This design was run with a modified .lib file in place of the original IHP SG13G2 PDK's. Gate delays, capacitances and power were changed (see the excerpt below), so these are not the results of the original IHP SG13G2. The PDK's .lef, .gds and wire RC files are unchanged.

--- config.mk ---
export PLATFORM = ihp-sg13g2
export DESIGN_NAME = mc_ctrl_unit
export DESIGN_NICKNAME = d
export VERILOG_FILES = /design/src/rtl/mc_ctrl_unit.sv
export SDC_FILE = /design/constraint.sdc
export NUM_CORES = 1
export LEC_CHECK = 0
export BUFFER_PORTS_ARGS = -buffer_cell sg13g2_buf_2
export CORE_MARGIN = 18
export CORE_UTILIZATION = 35
export DETAILED_ROUTE_END_ITERATION = 10
export HOLD_SLACK_MARGIN = 0.06
export LIB_FILES = /design/modified/sg13g2_stdcell_typ_1p20V_25C.lib
export PLACE_DENSITY = 0.72
export SLEW_MARGIN = 10
export SYNTH_ARGS = -nofsm -noshare
export SYNTH_HDL_FRONTEND = slang
export SYNTH_SLANG_ARGS = --single-unit
--- constraint.sdc ---
create_clock -name clk -period 0.8 [get_ports clk]
set_input_delay 0.12 -clock clk [delete_from_list [all_inputs] [get_ports clk]]
set_output_delay 0.12 -clock clk [all_outputs]
set_load 0.1 [all_outputs]
--- src/rtl/mc_ctrl_unit.sv ---
// Moore multicycle control unit for the single-memory MIPS-subset datapath.
// All strobes and selectors decode from the state register; BEQ pc_load follows zero.
module mc_ctrl_unit (
   input  logic       clk,
   input  logic       reset,
   input  logic [5:0] opcode,
   input  logic [5:0] funct,
   input  logic       zero,
   output logic       pc_load,
   output logic [2:0] pc_src_sel,
   output logic       i_or_d,
   output logic       mem_wr,
   output logic       ir_write,
   output logic       mdr_load,
   output logic       ab_load,
   output logic       alu_out_load,
   output logic       reg_write,
   output logic [2:0] reg_dst_sel,
   output logic [2:0] mem_to_reg_sel,
   output logic [2:0] alu_src_a_sel,
   output logic [2:0] alu_src_b_sel,
   output logic [2:0] alu_op,
   output logic       illegal_op,
   output logic [4:0] state_out
);

   localparam int unsigned STW = 5;
   localparam int unsigned OPW = 3;

   localparam logic [OPW-1:0] ALU_PASS = 3'b000;
   localparam logic [OPW-1:0] ALU_ADD  = 3'b001;
   localparam logic [OPW-1:0] ALU_SUB  = 3'b010;
   localparam logic [OPW-1:0] ALU_AND  = 3'b011;

   typedef enum logic [STW-1:0] {
      RST_SP  = 5'd0,  FETCH1 = 5'd1,  FETCH2 = 5'd2,  FETCH3 = 5'd3,
      DECODE  = 5'd4,  EXEC_R = 5'd5,  WB_R   = 5'd6,  EXEC_I = 5'd7,
      WB_I    = 5'd8,  ADDR   = 5'd9,  MEMRD1 = 5'd10, MEMRD2 = 5'd11,
      MEMRD3  = 5'd12, WB_LW  = 5'd13, MEMWR  = 5'd14, BRANCH = 5'd15,
      JUMP    = 5'd16, ILLEGAL = 5'd17
   } state_t;

   state_t         state, state_nx;
   logic [OPW-1:0] r_op, r_op_nx;

   // State register plus the R-type ALU operation captured at DECODE
   always_ff @(posedge clk) begin
      if (reset) begin
         state <= RST_SP;
         r_op  <= ALU_PASS;
      end else begin
         state <= state_nx;
         r_op  <= r_op_nx;
      end
   end

   // Next-state and output decode
   always_comb begin
      state_nx       = state;
      r_op_nx        = r_op;
      pc_load        = 1'b0;
      pc_src_sel     = 3'd0;
      i_or_d         = 1'b0;
      mem_wr         = 1'b0;
      ir_write       = 1'b0;
      mdr_load       = 1'b0;
      ab_load        = 1'b0;
      alu_out_load   = 1'b0;
      reg_write      = 1'b0;
      reg_dst_sel    = 3'd0;
      mem_to_reg_sel = 3'd0;
      alu_src_a_sel  = 3'd0;
      alu_src_b_sel  = 3'd0;
      alu_op         = ALU_PASS;
      illegal_op     = 1'b0;
      state_out      = state;

      case (state)
         RST_SP: begin
            reg_write      = 1'b1;
            reg_dst_sel    = 3'd2;
            mem_to_reg_sel = 3'd2;
            state_nx       = FETCH1;
         end
         FETCH1: begin
            alu_src_b_sel = 3'd1;
            alu_op        = ALU_ADD;
            state_nx      = FETCH2;
         end
         FETCH2: begin
            alu_src_b_sel = 3'd1;
            alu_op        = ALU_ADD;
            state_nx      = FETCH3;
         end
         FETCH3: begin
            alu_src_b_sel = 3'd1;
            alu_op        = ALU_ADD;
            ir_write      = 1'b1;
            pc_load       = 1'b1;
            state_nx      = DECODE;
         end
         DECODE: begin
            ab_load       = 1'b1;
            alu_out_load  = 1'b1;
            alu_src_b_sel = 3'd3;
            alu_op        = ALU_ADD;
            case (opcode)
               6'h00: begin
                  state_nx = EXEC_R;
                  case (funct)
                     6'h20:   r_op_nx = ALU_ADD;
                     6'h22:   r_op_nx = ALU_SUB;
                     6'h24:   r_op_nx = ALU_AND;
                     default: state_nx = ILLEGAL;
                  endcase
               end
               6'h08:        state_nx = EXEC_I;
               6'h23, 6'h2B: state_nx = ADDR;
               6'h04:        state_nx = BRANCH;
               6'h02:        state_nx = JUMP;
               default:      state_nx = ILLEGAL;
            endcase
         end
         EXEC_R: begin
            alu_src_a_sel = 3'd1;
            alu_op        = r_op;
            alu_out_load  = 1'b1;
            state_nx      = WB_R;
         end
         WB_R: begin
            reg_write   = 1'b1;
            reg_dst_sel = 3'd1;
            state_nx    = FETCH1;
         end
         EXEC_I, ADDR: begin
            alu_src_a_sel = 3'd1;
            alu_src_b_sel = 3'd2;
            alu_op        = ALU_ADD;
            alu_out_load  = 1'b1;
            if (state == EXEC_I)      state_nx = WB_I;
            else if (opcode == 6'h2B) state_nx = MEMWR;
            else                      state_nx = MEMRD1;
         end
         WB_I: begin
            reg_write = 1'b1;
            state_nx  = FETCH1;
         end
         MEMRD1: begin
            i_or_d   = 1'b1;
            state_nx = MEMRD2;
         end
         MEMRD2: begin
            i_or_d   = 1'b1;
            state_nx = MEMRD3;
         end
         MEMRD3: begin
            i_or_d   = 1'b1;
            mdr_load = 1'b1;
            state_nx = WB_LW;
         end
         WB_LW: begin
            reg_write      = 1'b1;
            mem_to_reg_sel = 3'd1;
            state_nx       = FETCH1;
         end
         MEMWR: begin
            i_or_d   = 1'b1;
            mem_wr   = 1'b1;
            state_nx = FETCH1;
         end
         BRANCH: begin
            alu_src_a_sel = 3'd1;
            alu_op        = ALU_SUB;
            pc_src_sel    = 3'd1;
            pc_load       = zero;
            state_nx      = FETCH1;
         end
         JUMP: begin
            pc_load    = 1'b1;
            pc_src_sel = 3'd2;
            state_nx   = FETCH1;
         end
         ILLEGAL: begin
            illegal_op = 1'b1;
            state_nx   = FETCH1;
         end
         default: state_nx = RST_SP;
      endcase
   end

endmodule

--- ihp-sg13g2_excerpts/config.mk ---
# From ihp-sg13g2/config.mk (excerpt)
# A value set with ?= is a default, which the design's own settings replace.
export DONT_USE_CELLS += \
sg13g2_lgcp_1 \
sg13g2_sighold \
sg13g2_slgcp_1 \
sg13g2_dfrbp_2
export CORE_MARGIN ?= 17.5
export PLACE_DENSITY ?= 0.65
export MIN_ROUTING_LAYER    ?= Metal2
export MAX_ROUTING_LAYER    ?= Metal5
--- ihp-sg13g2_excerpts/tech.lef ---
# From ihp-sg13g2/lef/sg13g2_tech.lef (excerpt)
LAYER Metal1
  TYPE ROUTING ;
  DIRECTION HORIZONTAL ;
  PITCH 0.42 ;
  WIDTH 0.16 ;
END Metal1
LAYER Metal2
  TYPE ROUTING ;
  DIRECTION VERTICAL ;
  PITCH 0.48 ;
  WIDTH 0.20 ;
END Metal2
LAYER Metal3
  TYPE ROUTING ;
  DIRECTION HORIZONTAL ;
  PITCH 0.42 ;
  WIDTH 0.20 ;
END Metal3
LAYER Metal4
  TYPE ROUTING ;
  DIRECTION VERTICAL ;
  PITCH 0.48 ;
  WIDTH 0.20 ;
END Metal4
LAYER Metal5
  TYPE ROUTING ;
  DIRECTION HORIZONTAL ;
  PITCH 0.42 ;
  WIDTH 0.20 ;
END Metal5
# From ihp-sg13g2/lef/sg13g2_stdcell.lef (excerpt)
SITE CoreSite
  CLASS CORE ;
  SIZE 0.48 BY 3.78 ;
END CoreSite
--- ihp-sg13g2_excerpts/setRC.tcl ---
# From ihp-sg13g2/setRC.tcl (excerpt)
# kohm/um and pF/um, for estimates until the routed wires are extracted.
set_layer_rc -layer Metal2 -resistance 2.53519E-03 -capacitance 1.69121E-04
set_layer_rc -layer Metal3 -resistance 1.54329E-03 -capacitance 1.82832E-04
set_layer_rc -layer Metal4 -resistance 6.31424E-04 -capacitance 1.66454E-04
set_layer_rc -layer Metal5 -resistance 6.84051E-04 -capacitance 8.57431E-05
set_wire_rc -signal -resistance 2.07259E-03 -capacitance 1.73072E-04
set_wire_rc -clock -resistance 2.48603E-03 -capacitance 1.44812E-04
--- ihp-sg13g2_excerpts/modified/cells.lib ---
/* modified .lib (not the original values) */
/* Excerpt of the modified library that the flow read. Cells: for some kinds of gate, the type with
   the most instances after synthesis of the first run. Some cells of the worst setup path after
   layout of the first run are included. Delay tables are given for some arcs of that path, cut to
   the rows and columns near its slews and loads. The other tables are samples, cut to their first
   index points. Everything else is left out. */
/* /design/modified/sg13g2_stdcell_typ_1p20V_25C.lib (modified) */
library (sg13g2_stdcell_typ_1p20V_25C) {
  delay_model : table_lookup;
  capacitive_load_unit (1,pf);
  leakage_power_unit : "1pW";
  time_unit : "1ns";
  voltage_unit : "1V";
  nom_voltage : 1.2;
  power_lut_template (POWER_7x7ds1) {
    variable_1 : input_transition_time;
    variable_2 : total_output_net_capacitance;
  }
  lu_table_template (TIMING_DELAY_7x7ds1) {
    variable_1 : input_net_transition;
    variable_2 : total_output_net_capacitance;
  }
  power_lut_template (passive_POWER_7x1ds1) {
    variable_1 : input_transition_time;
  }
  cell (sg13g2_a21o_1) {
    area : 12.7008;
    cell_leakage_power : 330.839;
    pin (X) {
      direction : "output";
      function : "((A1*A2)+B1)";
      timing () {
        related_pin : "A1";
        timing_sense : positive_unate;
        timing_type : combinational;
        cell_rise (TIMING_DELAY_7x7ds1) {
          index_1 ("0.0186, 0.0966, 0.174");
          index_2 ("0.001, 0.0234");
          values ( \
            "0.0533073, 0.0999636", \
            "0.0769844, 0.123723", \
            "0.0937642, 0.141244" \
          );
        }
      }
    }
    pin (A1) {
      direction : "input";
      capacitance : 0.0033698;
      rise_capacitance : 0.00336038;
      fall_capacitance : 0.00337924;
    }
    pin (A2) {
      direction : "input";
      capacitance : 0.0034811;
      rise_capacitance : 0.00353572;
      fall_capacitance : 0.00342647;
    }
    pin (B1) {
      direction : "input";
      capacitance : 0.00326322;
      rise_capacitance : 0.00334299;
      fall_capacitance : 0.00318346;
    }
  }
  cell (sg13g2_and2_1) {
    area : 9.072;
    cell_leakage_power : 271.092;
    pin (X) {
      direction : "output";
      function : "(A*B)";
      timing () {
        related_pin : "A";
        timing_sense : positive_unate;
        timing_type : combinational;
        cell_rise (TIMING_DELAY_7x7ds1) {
          index_1 ("0.0186, 0.0966");
          index_2 ("0.001, 0.0234, 0.039");
          values ( \
            "0.0450823, 0.0918558, 0.121574", \
            "0.0669713, 0.114407, 0.144073" \
          );
        }
      }
    }
    pin (A) {
      direction : "input";
      capacitance : 0.00241543;
      rise_capacitance : 0.00241715;
      fall_capacitance : 0.0024137;
    }
    pin (B) {
      direction : "input";
      capacitance : 0.00240931;
      rise_capacitance : 0.00246002;
      fall_capacitance : 0.0023586;
    }
  }
  cell (sg13g2_buf_1) {
    area : 7.2576;
    cell_leakage_power : 173.198;
    pin (X) {
      direction : "output";
      function : "A";
      internal_power () {
        related_pin : "A";
        rise_power (POWER_7x7ds1) {
          index_1 ("0.0186, 0.0966, 0.174");
          index_2 ("0.001, 0.0234, 0.039");
          values ( \
            "0.00308579, 0.00330719, 0.0033015", \
            "0.00293925, 0.00312072, 0.00316219", \
            "0.00295976, 0.00309289, 0.00309754" \
          );
        }
      }
    }
    pin (A) {
      direction : "input";
      capacitance : 0.00212759;
      rise_capacitance : 0.00215517;
      fall_capacitance : 0.00210001;
    }
  }
  cell (sg13g2_buf_2) {
    area : 9.072;
    pin (X) {
      direction : "output";
      function : "A";
      timing () {
        related_pin : "A";
        timing_sense : positive_unate;
        timing_type : combinational;
        cell_fall (TIMING_DELAY_7x7ds1) {
          index_1 ("0.0186, 0.0966");
          index_2 ("0.001, 0.0468, 0.078");
          values ( \
            "0.0390705, 0.0784435, 0.100932", \
            "0.0622904, 0.102495, 0.125038" \
          );
        }
      }
    }
    pin (A) {
      direction : "input";
      capacitance : 0.0024621;
      rise_capacitance : 0.00250322;
      fall_capacitance : 0.00242099;
    }
  }
  cell (sg13g2_buf_8) {
    area : 23.5872;
    pin (X) {
      direction : "output";
      function : "A";
      timing () {
        related_pin : "A";
        timing_sense : positive_unate;
        timing_type : combinational;
        cell_rise (TIMING_DELAY_7x7ds1) {
          index_1 ("0.0186, 0.0966");
          index_2 ("0.001, 0.1872, 0.312");
          values ( \
            "0.0357571, 0.082375, 0.11045", \
            "0.0599542, 0.107325, 0.135304" \
          );
        }
        cell_fall (TIMING_DELAY_7x7ds1) {
          index_1 ("0.0186, 0.0966");
          index_2 ("0.001, 0.1872");
          values ( \
            "0.0403461, 0.0822938", \
            "0.0641267, 0.106849" \
          );
        }
      }
    }
    pin (A) {
      direction : "input";
      capacitance : 0.00805183;
      rise_capacitance : 0.00818632;
      fall_capacitance : 0.00791736;
    }
  }
  cell (sg13g2_dfrbpq_1) {
    area : 48.9888;
    cell_leakage_power : 597.304;
    pin (Q) {
      direction : "output";
      function : "IQ";
    }
    pin (CLK) {
      direction : "input";
      capacitance : 0.00290816;
      rise_capacitance : 0.00311782;
      fall_capacitance : 0.00266357;
      internal_power () {
        rise_power (passive_POWER_7x1ds1) {
          index_1 ("0.0186, 0.0966");
          values ( \
            "0.00718042, 0.00692933" \
          );
        }
      }
    }
    pin (D) {
      direction : "input";
      capacitance : 0.0014906;
      rise_capacitance : 0.00148001;
      fall_capacitance : 0.00150121;
    }
    pin (RESET_B) {
      direction : "input";
      capacitance : 0.00534099;
      rise_capacitance : 0.00535142;
      fall_capacitance : 0.0053323;
    }
    ff (IQ,IQN) {
      clear : "RESET_B'";
      clocked_on : "CLK";
      next_state : "D";
    }
  }
  cell (sg13g2_dfrbpq_2) {
    area : 50.8032;
    pin (Q) {
      direction : "output";
      function : "IQ";
      timing () {
        related_pin : "CLK";
        timing_sense : non_unate;
        timing_type : rising_edge;
        cell_fall (TIMING_DELAY_7x7ds1) {
          index_1 ("0.0186, 0.0966, 0.174");
          index_2 ("0.001, 0.0468, 0.078");
          values ( \
            "0.133437, 0.183335, 0.211382", \
            "0.163498, 0.213339, 0.241417", \
            "0.18375, 0.233587, 0.261668" \
          );
        }
      }
    }
    pin (CLK) {
      direction : "input";
      capacitance : 0.00291801;
      rise_capacitance : 0.00312802;
      fall_capacitance : 0.002673;
    }
    pin (D) {
      direction : "input";
      capacitance : 0.00149444;
      rise_capacitance : 0.001484;
      fall_capacitance : 0.0015049;
    }
    pin (RESET_B) {
      direction : "input";
      capacitance : 0.00538726;
      rise_capacitance : 0.00539813;
      fall_capacitance : 0.00537819;
    }
    ff (IQ,IQN) {
      clear : "RESET_B'";
      clocked_on : "CLK";
      next_state : "D";
    }
  }
  cell (sg13g2_inv_1) {
    area : 5.4432;
    cell_leakage_power : 131.047;
    pin (Y) {
      direction : "output";
      function : "!(A)";
      timing () {
        related_pin : "A";
        timing_sense : negative_unate;
        timing_type : combinational;
        cell_rise (TIMING_DELAY_7x7ds1) {
          index_1 ("0.0186, 0.0966");
          index_2 ("0.001, 0.0234");
          values ( \
            "0.0168631, 0.0696155", \
            "0.0326634, 0.104451" \
          );
        }
      }
    }
    pin (A) {
      direction : "input";
      capacitance : 0.00361299;
      rise_capacitance : 0.00367819;
      fall_capacitance : 0.00354779;
    }
  }
  cell (sg13g2_nand2_1) {
    area : 7.2576;
    cell_leakage_power : 115.369;
    pin (Y) {
      direction : "output";
      function : "!(A*B)";
      timing () {
        related_pin : "A";
        timing_sense : negative_unate;
        timing_type : combinational;
        cell_rise (TIMING_DELAY_7x7ds1) {
          index_1 ("0.0186, 0.0966, 0.174");
          index_2 ("0.001, 0.0234, 0.039");
          values ( \
            "0.0222636, 0.0851231, 0.127494", \
            "0.0428315, 0.126923, 0.170805", \
            "0.0530957, 0.160042, 0.209165" \
          );
        }
      }
    }
    pin (A) {
      direction : "input";
      capacitance : 0.00279935;
      rise_capacitance : 0.00283981;
      fall_capacitance : 0.00275889;
    }
    pin (B) {
      direction : "input";
      capacitance : 0.00288878;
      rise_capacitance : 0.00300315;
      fall_capacitance : 0.00277439;
    }
  }
  cell (sg13g2_nor2_2) {
    area : 10.8864;
    pin (Y) {
      direction : "output";
      function : "!(A+B)";
      timing () {
        related_pin : "A";
        timing_sense : negative_unate;
        timing_type : combinational;
        cell_rise (TIMING_DELAY_7x7ds1) {
          index_1 ("0.0186, 0.0966");
          index_2 ("0.001, 0.0234, 0.039");
          values ( \
            "0.0256065, 0.069032, 0.098514", \
            "0.0407733, 0.0889837, 0.118983" \
          );
        }
      }
    }
    pin (A) {
      direction : "input";
      capacitance : 0.00702202;
      rise_capacitance : 0.0069667;
      fall_capacitance : 0.00707734;
    }
    pin (B) {
      direction : "input";
      capacitance : 0.00678123;
      rise_capacitance : 0.00695886;
      fall_capacitance : 0.00660359;
    }
  }
  cell (sg13g2_nor3_1) {
    area : 9.072;
    cell_leakage_power : 165.446;
    pin (Y) {
      direction : "output";
      function : "!(A+B+C)";
      internal_power () {
        related_pin : "C";
        rise_power (POWER_7x7ds1) {
          index_1 ("0.0186, 0.0966");
          index_2 ("0.001, 0.0234");
          values ( \
            "0.00277085, 0.00307564", \
            "0.00264493, 0.00287553" \
          );
        }
      }
    }
    pin (A) {
      direction : "input";
      capacitance : 0.00364329;
      rise_capacitance : 0.00359386;
      fall_capacitance : 0.0036927;
    }
    pin (B) {
      direction : "input";
      capacitance : 0.00365693;
      rise_capacitance : 0.00364531;
      fall_capacitance : 0.00366857;
    }
    pin (C) {
      direction : "input";
      capacitance : 0.0035075;
      rise_capacitance : 0.00360118;
      fall_capacitance : 0.00341382;
    }
  }
  cell (sg13g2_o21ai_1) {
    area : 9.072;
    cell_leakage_power : 282.407;
    pin (Y) {
      direction : "output";
      function : "!((A1+A2)*B1)";
      timing () {
        related_pin : "A1";
        timing_sense : negative_unate;
        timing_type : combinational;
        cell_rise (TIMING_DELAY_7x7ds1) {
          index_1 ("0.0186, 0.0966, 0.174");
          index_2 ("0.001, 0.0234, 0.039");
          values ( \
            "0.0401049, 0.134176, 0.19859", \
            "0.057209, 0.153619, 0.218203", \
            "0.0683304, 0.170259, 0.235079" \
          );
        }
      }
    }
    pin (A1) {
      direction : "input";
      capacitance : 0.00411329;
      rise_capacitance : 0.0042263;
      fall_capacitance : 0.00400028;
    }
    pin (A2) {
      direction : "input";
      capacitance : 0.00407553;
      rise_capacitance : 0.0043036;
      fall_capacitance : 0.00384747;
    }
    pin (B1) {
      direction : "input";
      capacitance : 0.00391575;
      rise_capacitance : 0.00402554;
      fall_capacitance : 0.00380596;
    }
  }
  cell (sg13g2_or2_1) {
    area : 9.072;
    cell_leakage_power : 266.556;
    pin (X) {
      direction : "output";
      function : "(A+B)";
    }
    pin (A) {
      direction : "input";
      capacitance : 0.00244406;
      rise_capacitance : 0.00243471;
      fall_capacitance : 0.00245341;
    }
    pin (B) {
      direction : "input";
      capacitance : 0.00227415;
      rise_capacitance : 0.00232547;
      fall_capacitance : 0.00222282;
    }
  }
  cell (sg13g2_or3_1) {
    area : 12.7008;
    pin (X) {
      direction : "output";
      function : "(A+B+C)";
      timing () {
        related_pin : "B";
        timing_sense : positive_unate;
        timing_type : combinational;
        cell_fall (TIMING_DELAY_7x7ds1) {
          index_1 ("0.0186, 0.0966, 0.174");
          index_2 ("0.001, 0.0234");
          values ( \
            "0.110172, 0.174661", \
            "0.134394, 0.199113", \
            "0.152365, 0.218445" \
          );
        }
      }
    }
    pin (A) {
      direction : "input";
      capacitance : 0.00256829;
      rise_capacitance : 0.00257876;
      fall_capacitance : 0.00255782;
    }
    pin (B) {
      direction : "input";
      capacitance : 0.00250235;
      rise_capacitance : 0.00253874;
      fall_capacitance : 0.00246597;
    }
    pin (C) {
      direction : "input";
      capacitance : 0.00237905;
      rise_capacitance : 0.0024744;
      fall_capacitance : 0.00228371;
    }
  }
  cell (sg13g2_tiehi) {
    area : 7.2576;
    cell_leakage_power : 136.455;
    pin (L_HI) {
      direction : "output";
      function : "1";
    }
  }
  cell (sg13g2_xnor2_1) {
    area : 14.5152;
    cell_leakage_power : 218.139;
    pin (Y) {
      direction : "output";
      function : "!(A^B)";
      timing () {
        related_pin : "A";
        timing_sense : non_unate;
        timing_type : combinational;
        cell_rise (TIMING_DELAY_7x7ds1) {
          index_1 ("0.0186, 0.0966");
          index_2 ("0.001, 0.0234");
          values ( \
            "0.0391652, 0.134219", \
            "0.0589952, 0.15738" \
          );
        }
      }
    }
    pin (A) {
      direction : "input";
      capacitance : 0.00702724;
      rise_capacitance : 0.00706873;
      fall_capacitance : 0.00698575;
    }
    pin (B) {
      direction : "input";
      capacitance : 0.00636039;
      rise_capacitance : 0.00638701;
      fall_capacitance : 0.00633376;
    }
  }
}
# results with the modified .lib
======== Cells and area after synthesis of the first run, for the excerpt's cell types ========
cells by type
  cell              number  area (µm²)
  nor3_1            21      190.5
  buf_1             14      101.6
  nand2_1           10      72.6
  dfrbpq_1          7       342.9
  o21ai_1           7       63.5
  a21o_1            6       76.2
  inv_1             5       27.2
  or2_1             3       27.2
  xnor2_1           2       29.0
  and2_1            2       18.1
  buf_2             2       18.1
  or3_1             1       12.7
  tiehi             1       7.3
  other types (14)  50      473.4
  total             131     1460.4

======== Slew, load and delay along the final worst setup path of the first run ========
Extracted parasitics: loads include the wires, and delays are computed at the effective capacitance, not at the whole load.
launch
  kind .................................... reg-to-output
  launch clock arrival .................... 0.0944 ns
arcs
  cell      pins      edge in and out  input wire delay (ns)  input transition (ns)  load capacitance (pF)  arc delay (ns)  arrival at the output (ns)
  dfrbpq_2  CLK to Q  rise to fall     0.0000                 0.0340                 0.0234                 0.1636          0.2580
  or3_1     B to X    fall to fall     0.0002                 0.0387                 0.0168                 0.1620          0.4202
  buf_2     A to X    fall to fall     0.0000                 0.0659                 0.0177                 0.0675          0.4878
  buf_8     A to X    fall to fall     0.0004                 0.0256                 0.0123                 0.0450          0.5332
  nor2_2    A to Y    fall to rise     0.0001                 0.0131                 0.0214                 0.0637          0.5970
  buf_8     A to X    rise to rise     0.0002                 0.0691                 0.1069                 0.0760          0.6733
end of the path
  arrival time ............................ 0.6766 ns
  data required time ...................... 0.6800 ns
  slack ................................... 0.0034 ns

# results with the modified .lib
==> results.py, run 1 <==
metrics = {
    "sta": {
        "worst_slack_ns": 0.00340,
        "setup_violations": 0,
        "fmax_ghz": 1.26,
        "rsz0062_at_grt": "yes",
        "finClkSkew_ns": 0.00352,
        "drv_fanout": 0,
        "min_period_ns": 0.797,
        "finalHoldViolCount": 0,
        "drv_slew": 0,
        "finalCritPeriodShare": 0.996,
        "worst_pin_slew_ns": 0.138,
        "maxSlewHeadroom": 0.945,
        "setup_tns_ns": 0,
    },
    "yosys": {
        "ys_warn_count": 1,
        "ys_seq_area_frac": 0.235,
        "netlist_instances": 131,
        "synth_cell_type_count": 27,
        "synth_area_sq_um": 1460,
        "synth_area_per_cell_sq_um": 11.1,
        "ys_ff_latch": 7,
    },
    "pwr": {
        "switching_share": 0.525,
        "ir_drop_uv": 3610,
        "p_comb_frac": 0.567,
        "p_int_w": 0.000529,
        "p_seq_frac": 0.296,
        "power_w": 0.00111,
        "pwr-share-clk": 0.136,
        "switching_power_w": 0.000584,
        "power_density_nw_per_um2": 421,
        "p_leak_nw": 210,
    },
    "routing": {
        "dr_total_vias": 1177,
        "via_per_inst": 5.60,
        "dr.first_iter.drc_count": 96,
        "wl_metal3_um": 2030,
        "wl_metal2_um": 2390,
        "wl_um": 4690,
        "routed-wl-metal4_um": 271,
        "top_layer": "Metal4",
        "drc_errors": 0,
        "drt.antenna.violating_nets": 0,
        "first_pass_iters": 4,
        "wl_per_cell_um": 22.3,
    },
    "floorplanning": {
        "start_util": 0.375,
        "die_w_um": 101,
        "die_y_um": 101,
        "tap_cells": 0,
        "io_pins": 47,
        "rows": 16,
        "dieArea_sq_um": 10100,
        "core_area_sq_um": 3890,
    },
    "global_route": {
        "grt_pass1_vias": 1147,
        "grt_max_degree": 9,
        "grt_pass1_wl_um": 7130,
        "track_usage": 0.0644,
        "grt_overflow": 0,
        "antenna_found_initial": 0,
    },
    "worst_setup_path": {
        "critPathMaxStageDelay_ns": 0.16,
        "critPathKind": "flip-flop to output port",
        "critPathLaunchType": "flip-flop",
        "cp_max_fo": 6,
        "cp_top_family": "simple AND/OR/NAND/NOR gates",
        "arrival_ns": 0.68,
        "critical_path_required_ns": 0.68,
        "cp_slowest_cell": "dfrbpq_2",
        "crit_chain": "or3_1 > buf_2 > buf_8 > nor2_2 > buf_8",
        "critical_path.endpoint_type": "output port",
        "crit_buf_inv": 3,
        "crit_top_cell": "buf_8",
    },
    "clock_tree": {
        "cts-root-buf": "buf_2",
        "cts.clk_slew.worst_paths_ns": 0.03,
        "cts_inserted_buffers": 3,
        "clock_latency_ns": 0.09,
        "cts_tree": "built",
        "h-tree-depth": 1,
        "cts.sinks": 7,
        "clk_path_buf_depth": 2,
        "hold_buffers": 0,
    },
    "place": {
        "port_buffers": 39,
        "dp_hpwl_um": 3790,
        "placed_area_sq_um": 2320,
        "dp_slack_ns": -0.0334,
        "gp_congestion": 0.556,
    },
    "layout": {
        "drive_gt1_frac": 0.471,
        "fin_area_sq_um": 2640,
        "num-fill-cells": 197,
        "final_common_cell": "buf_2",
        "fin_util": 0.680,
        "area_growth_pct": 81.0,
        "finish.net_count": 226,
        "diodes": 0,
        "seq_area_sq_um": 352,
        "final_cell_mix": "32 x buf_2, 24 x buf_1, 20 x buf_8, 11 x nor3_2, 11 x nor3_1",
        "multi_input_area_sq_um": 1110,
    },
    "run_status": {
        "status": "complete, no violations",
    },
    "worst_hold_path": {
        "hold_path_class": "input port to flip-flop",
    },
    "run": {
        "cap_violations": 0,
    },
}
==> synth_stat cells, drive strengths merged <==
cell    count  share of area
o21ai       7          0.043
nand2      10          0.050
a221oi      1         0.0099
a21o        6          0.052
dfrbpq      7           0.23
nor4        4          0.030
inv         5          0.019
nor2b       7          0.043
and4        1         0.0099
nor3       22           0.14
nand3       2          0.012
nor2       15          0.075
buf        16          0.082
a21oi       5          0.031
xnor2       2          0.020
tielo       1         0.0050
nand3b      1         0.0087
or3         1         0.0087
tiehi       1         0.0050
or2         3          0.019
nand2b      6          0.041
and2        2          0.012
a22oi       5          0.037
xor2        1         0.0099
==> power groups by stage <==
stage	Sequential, W	Clock [W]	Combinational (W)
2_1_floorplan	0.000371	0	0.000413
3_3_place_gp	0.000335	0	0.000570
3_5_place_dp	0.000336	0	0.000580
4_1_cts	0.000330	0.000153	0.000606
5_1_grt	0.000331	0.000165	0.000667
6_report	0.000330	0.000152	0.000632
==> sequential cells by signal, summed over array words and instances (netlist names) <==
signal / cells
r_op: 2
state_out: 5
==> cells by family after synthesis <==
kind of cell	count (synthesis)	synth area share
and+or+nand+nor	74	0.451
AOI/OAI and AO/OA	24	0.174
buffers and inverters	21	0.101
DFF	7	0.235
xor gates and xnor gates	3	0.0298
other	2	0.00994
==> final timing paths <==
kind	slack, ns	end	startpoint	cells past startpoint
worst max-delay path	0.003	reg_dst_sel[1]	state_out[3]$_SDFF_PP0_	5
worst min-delay path	0.14	state_out[0]$_SDFF_PP0_	reset	2
worst max register to register	0.04	state_out[3]$_SDFF_PP0_	state_out[3]$_SDFF_PP0_	7
worst min register to register	0.24	r_op[1]$_SDFFE_PP0P_	r_op[1]$_SDFFE_PP0P_	2
==> layer usage <==
metal | vias up | global-route usage
Metal2 | 527 | 0.167
Metal4 | 0 | 0
Metal3 | 55 | 0.0986
Metal1 | 595 | -
Metal5 | - | 0
==> stage by stage <==
step	hold slack, ns	instances
floorplan	0.161	143
global placement	0.225	186
detailed placement	0.229	186
CTS	0.129	200
global route	0.140	210
finish	0.142	210
==> what timing repair did <==
action | 4_1_cts | 5_1_grt
endpoints found under the setup margin | 17 | 21
setup buffers | 10 | 10
resized for setup | 15 | 17
hold endpoints to repair | 0 | 0
pin swaps | 5 | 10
==> layout make-up <==
type / instances / area share
timing repair buffer: 79 / 0.377
multi-input combinational: 101 / 0.420
sequential: 7 / 0.133
clock buffer: 4 / 0.0158
tie: 14 / 0.0384
inverter: 5 / 0.0158
No activity file was read; power rests on OpenSTA's default activity.
==> run 2: changes to the inputs <==
Settings changed: ABC_AREA set to 1, PLACE_DENSITY 0.72 to not set.
# results with the modified .lib
==> run 2 against run 1 <==
Compared with the run above:
- highest routed layer unchanged
- via count rose by 1.8%
- maximum frequency fell by 4.6%
- sequential share of layout area rose by 0.22 points
- largest power group unchanged
- synthesized area fell by 0.12%
- cell count rose by 8.6%
- critical path depth rose by 2
- worst hold slack got worse by 0.013 ns
- the run now ends with setup timing unresolved
- global-route usage fell by 0.54 points
==> results.py, run 2 <==
metrics = {
    "run_status": {
        "status": "finished, violations left",
        "violations": "setup timing",
    },
    "clock_tree": {
        "cts_inserted_buffers": 3,
        "cts_tree": "built",
        "cts.sinks": 7,
        "cts-root-buf": "buf_2",
        "clock_latency_ns": 0.09,
        "cts.clk_slew.worst_paths_ns": 0.03,
        "h-tree-depth": 1,
        "clk_path_buf_depth": 2,
    },
    "worst_hold_path": {
        "hold_path_class": "input port to flip-flop",
        "holdPathStages": 2,
        "hp-start": "reset",
        "min_to": "state_out[3]$_SDFF_PP0_",
    },
    "layout": {
        "seq_area_sq_um": 352,
        "num-fill-cells": 211,
        "final_cell_mix": "34 x buf_2, 25 x buf_1, 20 x nor2_1, 18 x buf_8",
        "diodes": 0,
        "finish.net_count": 244,
        "final_common_cell": "buf_2",
        "multi_input_area_sq_um": 1040,
        "drive_gt1_frac": 0.456,
        "area_growth_pct": 78.2,
        "largest_register_ffs": 5,
        "fin_util": 0.668,
    },
    "global_route": {
        "grt_overflow": 0,
        "grt_pass1_wl_um": 6540,
        "grt_max_degree": 9,
        "track_usage": 0.0590,
        "grt_pass1_vias": 1079,
        "antenna_found_initial": 0,
    },
    "sta": {
        "drv_fanout": 0,
        "setup_violations": 6,
        "finalCritPeriodShare": 1.04,
        "finalHoldViolCount": 0,
        "drv_slew": 0,
        "min_period_ns": 0.835,
        "worst_pin_slew_ns": 0.141,
        "maxSlewHeadroom": 0.944,
        "finClkSkew_ns": 0.000699,
        "fmax_ghz": 1.20,
        "rsz0062_at_grt": "yes",
        "worst_slack_ns": -0.0353,
    },
    "yosys": {
        "ys_ff_latch": 7,
        "synth_area_sq_um": 1460,
        "synth_area_per_cell_sq_um": 10.1,
        "synth_top_area_frac": 0.235,
        "synth_cell_type_count": 22,
        "synth.most_common_cell": "nor2_1",
        "netlist_instances": 144,
        "synth.largest_area_cell": "dfrbpq_1",
        "ys_seq_area_frac": 0.235,
        "synthFlopType": "dfrbpq_1",
        "netlist_top_cells_count": "30 x nor2_1, 19 x nand2_1, 17 x inv_1, 17 x nor3_1, 10 x o21ai_1",
        "ys_warn_count": 1,
        "synth_top_cells_by_area": "dfrbpq_1 24%, nor2_1 15%, nor3_1 11%",
    },
    "floorplanning": {
        "dieArea_sq_um": 10100,
        "io_pins": 47,
        "tap_cells": 0,
        "rows": 16,
        "die_y_um": 101,
        "core_area_sq_um": 3890,
        "start_util": 0.375,
        "die_w_um": 101,
    },
    "routing": {
        "dr_total_vias": 1198,
        "wl_per_cell_um": 20.6,
        "routed-wl-metal4_um": 243,
        "drc_errors": 0,
        "wl_metal2_um": 2500,
        "via_per_inst": 5.25,
        "dr.first_iter.drc_count": 96,
        "first_pass_iters": 4,
        "wl_um": 4690,
        "drt.antenna.violating_nets": 0,
        "wl_metal3_um": 1940,
    },
    "pwr": {
        "power_density_nw_per_um2": 986,
        "p_leak_nw": 209,
        "ir_drop_uv": 7070,
        "power_w": 0.00256,
    },
    "worst_setup_path": {
        "critical_path_required_ns": 0.68,
        "critPathKind": "flip-flop to output port",
        "reg2reg_to": "state_out[1]$_SDFF_PP0_",
        "arrival_ns": 0.72,
        "cp_max_fo": 6,
        "crit_chain": "buf_2 > nor2_1 > buf_1 > o21ai_1 > nor2_1 > o21ai_1 > buf_8",
        "r2r_setup_slack_ns": 0.04,
        "critPathMaxStageDelay_ns": 0.17,
        "reg2reg_depth": 9,
        "cp_slowest_cell": "dfrbpq_2",
        "reg2reg_from": "state_out[1]$_SDFF_PP0_",
        "critical_path.endpoint_type": "output port",
        "critPathLaunchType": "flip-flop",
    },
    "place": {
        "dp_hpwl_um": 3580,
        "gp_congestion": 0.502,
        "port_buffers": 39,
        "dp_slack_ns": 0.00148,
    },
    "run": {
        "cap_violations": 0,
    },
}
-- run 2: changes by cell type after synthesis, moves of 3 or more --
cell      previous run  this run
or2_1                3         0
a22oi_1              5         0
inv_1                5        17
nor4_1               4         0
nand3_1              2         7
buf_1               14         9
nor2_1              15        30
nand2_1             10        19
nand2b_1             5         2
a21o_1               6         1
nor3_1              21        17
o21ai_1              7        10
-- run 2: layer usage --
metal	up-vias	global-route usage	share of wire
Metal1	608	-	-
Metal2	541	0.158	0.53
Metal3	49	0.0870	0.41
Metal4	0	0	0.052
Metal5	-	0	0
-- run 2: kinds of logic after synthesis --
kind of cell	count (synthesis)	synth area share
other	2	0.00995
AOI/OAI and AO/OA	14	0.0896
buffers and inverters	28	0.132
xor gates and xnor gates	1	0.00995
and+or+nand+nor	92	0.524
DFF	7	0.235
-- run 2: how the worst max path moves through the flow --
stage	slack, ns	depth (start not counted)	startpoint	to
6_report	-0.04	7	state_out[0]$_SDFF_PP0_	alu_op[0]
5_1_grt	-0.08	7	state_out[0]$_SDFF_PP0_	alu_op[0]
4_1_cts	-0.02	7	state_out[4]$_SDFF_PP0_	alu_out_load
3_5_place_dp	0.001	8	state_out[0]$_SDFF_PP0_	state_out[1]$_SDFF_PP0_
3_3_place_gp	0.03	8	state_out[0]$_SDFF_PP0_	state_out[1]$_SDFF_PP0_
2_1_floorplan	-0.49	5	state_out[4]$_SDFF_PP0_	alu_op[0]
-- run 2: area by class of cell --
cell class	count	area share
clock buffers	4	0.0161
inverters	18	0.0468
multi-input cells	107	0.399
repair buffers	78	0.364
flip-flops and latches	7	0.135
tie cells	14	0.0391
-- run 2: where the power goes --
group | switching (W) | internal [W]
logic | 0.00153 | 0.000490
clock network | 0.0000785 | 0.0000642
registers | 0.0000449 | 0.000356
total | 0.00165 | 0.000910
-- run 2: what timing repair did --
| action | 4_1_cts | 5_1_grt |
|---|---|---|
| hold buffers | 0 | 0 |
| gates resized for setup | 12 | 24 |
| setup buffers | 12 | 16 |
| cloned | 0 | 0 |
| pin swaps | 5 | 16 |
| endpoints found under the setup margin | 13 | 23 |
-- run 2: worst max-delay path: cells and delay by family, from the launching register on --
family / cells / cell delay [ns]
and+or+nand+nor: 2 / 0.14
DFF: 1 / 0.17
AOI/OAI and AO/OA: 2 / 0.12
buffers and inverters: 3 / 0.18
-- run 2: stage by stage --
step | TNS (ns) | hold slack (ns) | instance area (sq um) | std cells
after detailed placement | 0 | 0.225 | 2180 | 198
after floorplan | -6.80 | 0.162 | 1630 | 156
after global routing | -0.630 | 0.127 | 2600 | 228
after global placement | 0 | 0.223 | 2180 | 198
after CTS | -0.0511 | 0.126 | 2370 | 214
final | -0.0681 | 0.129 | 2600 | 228
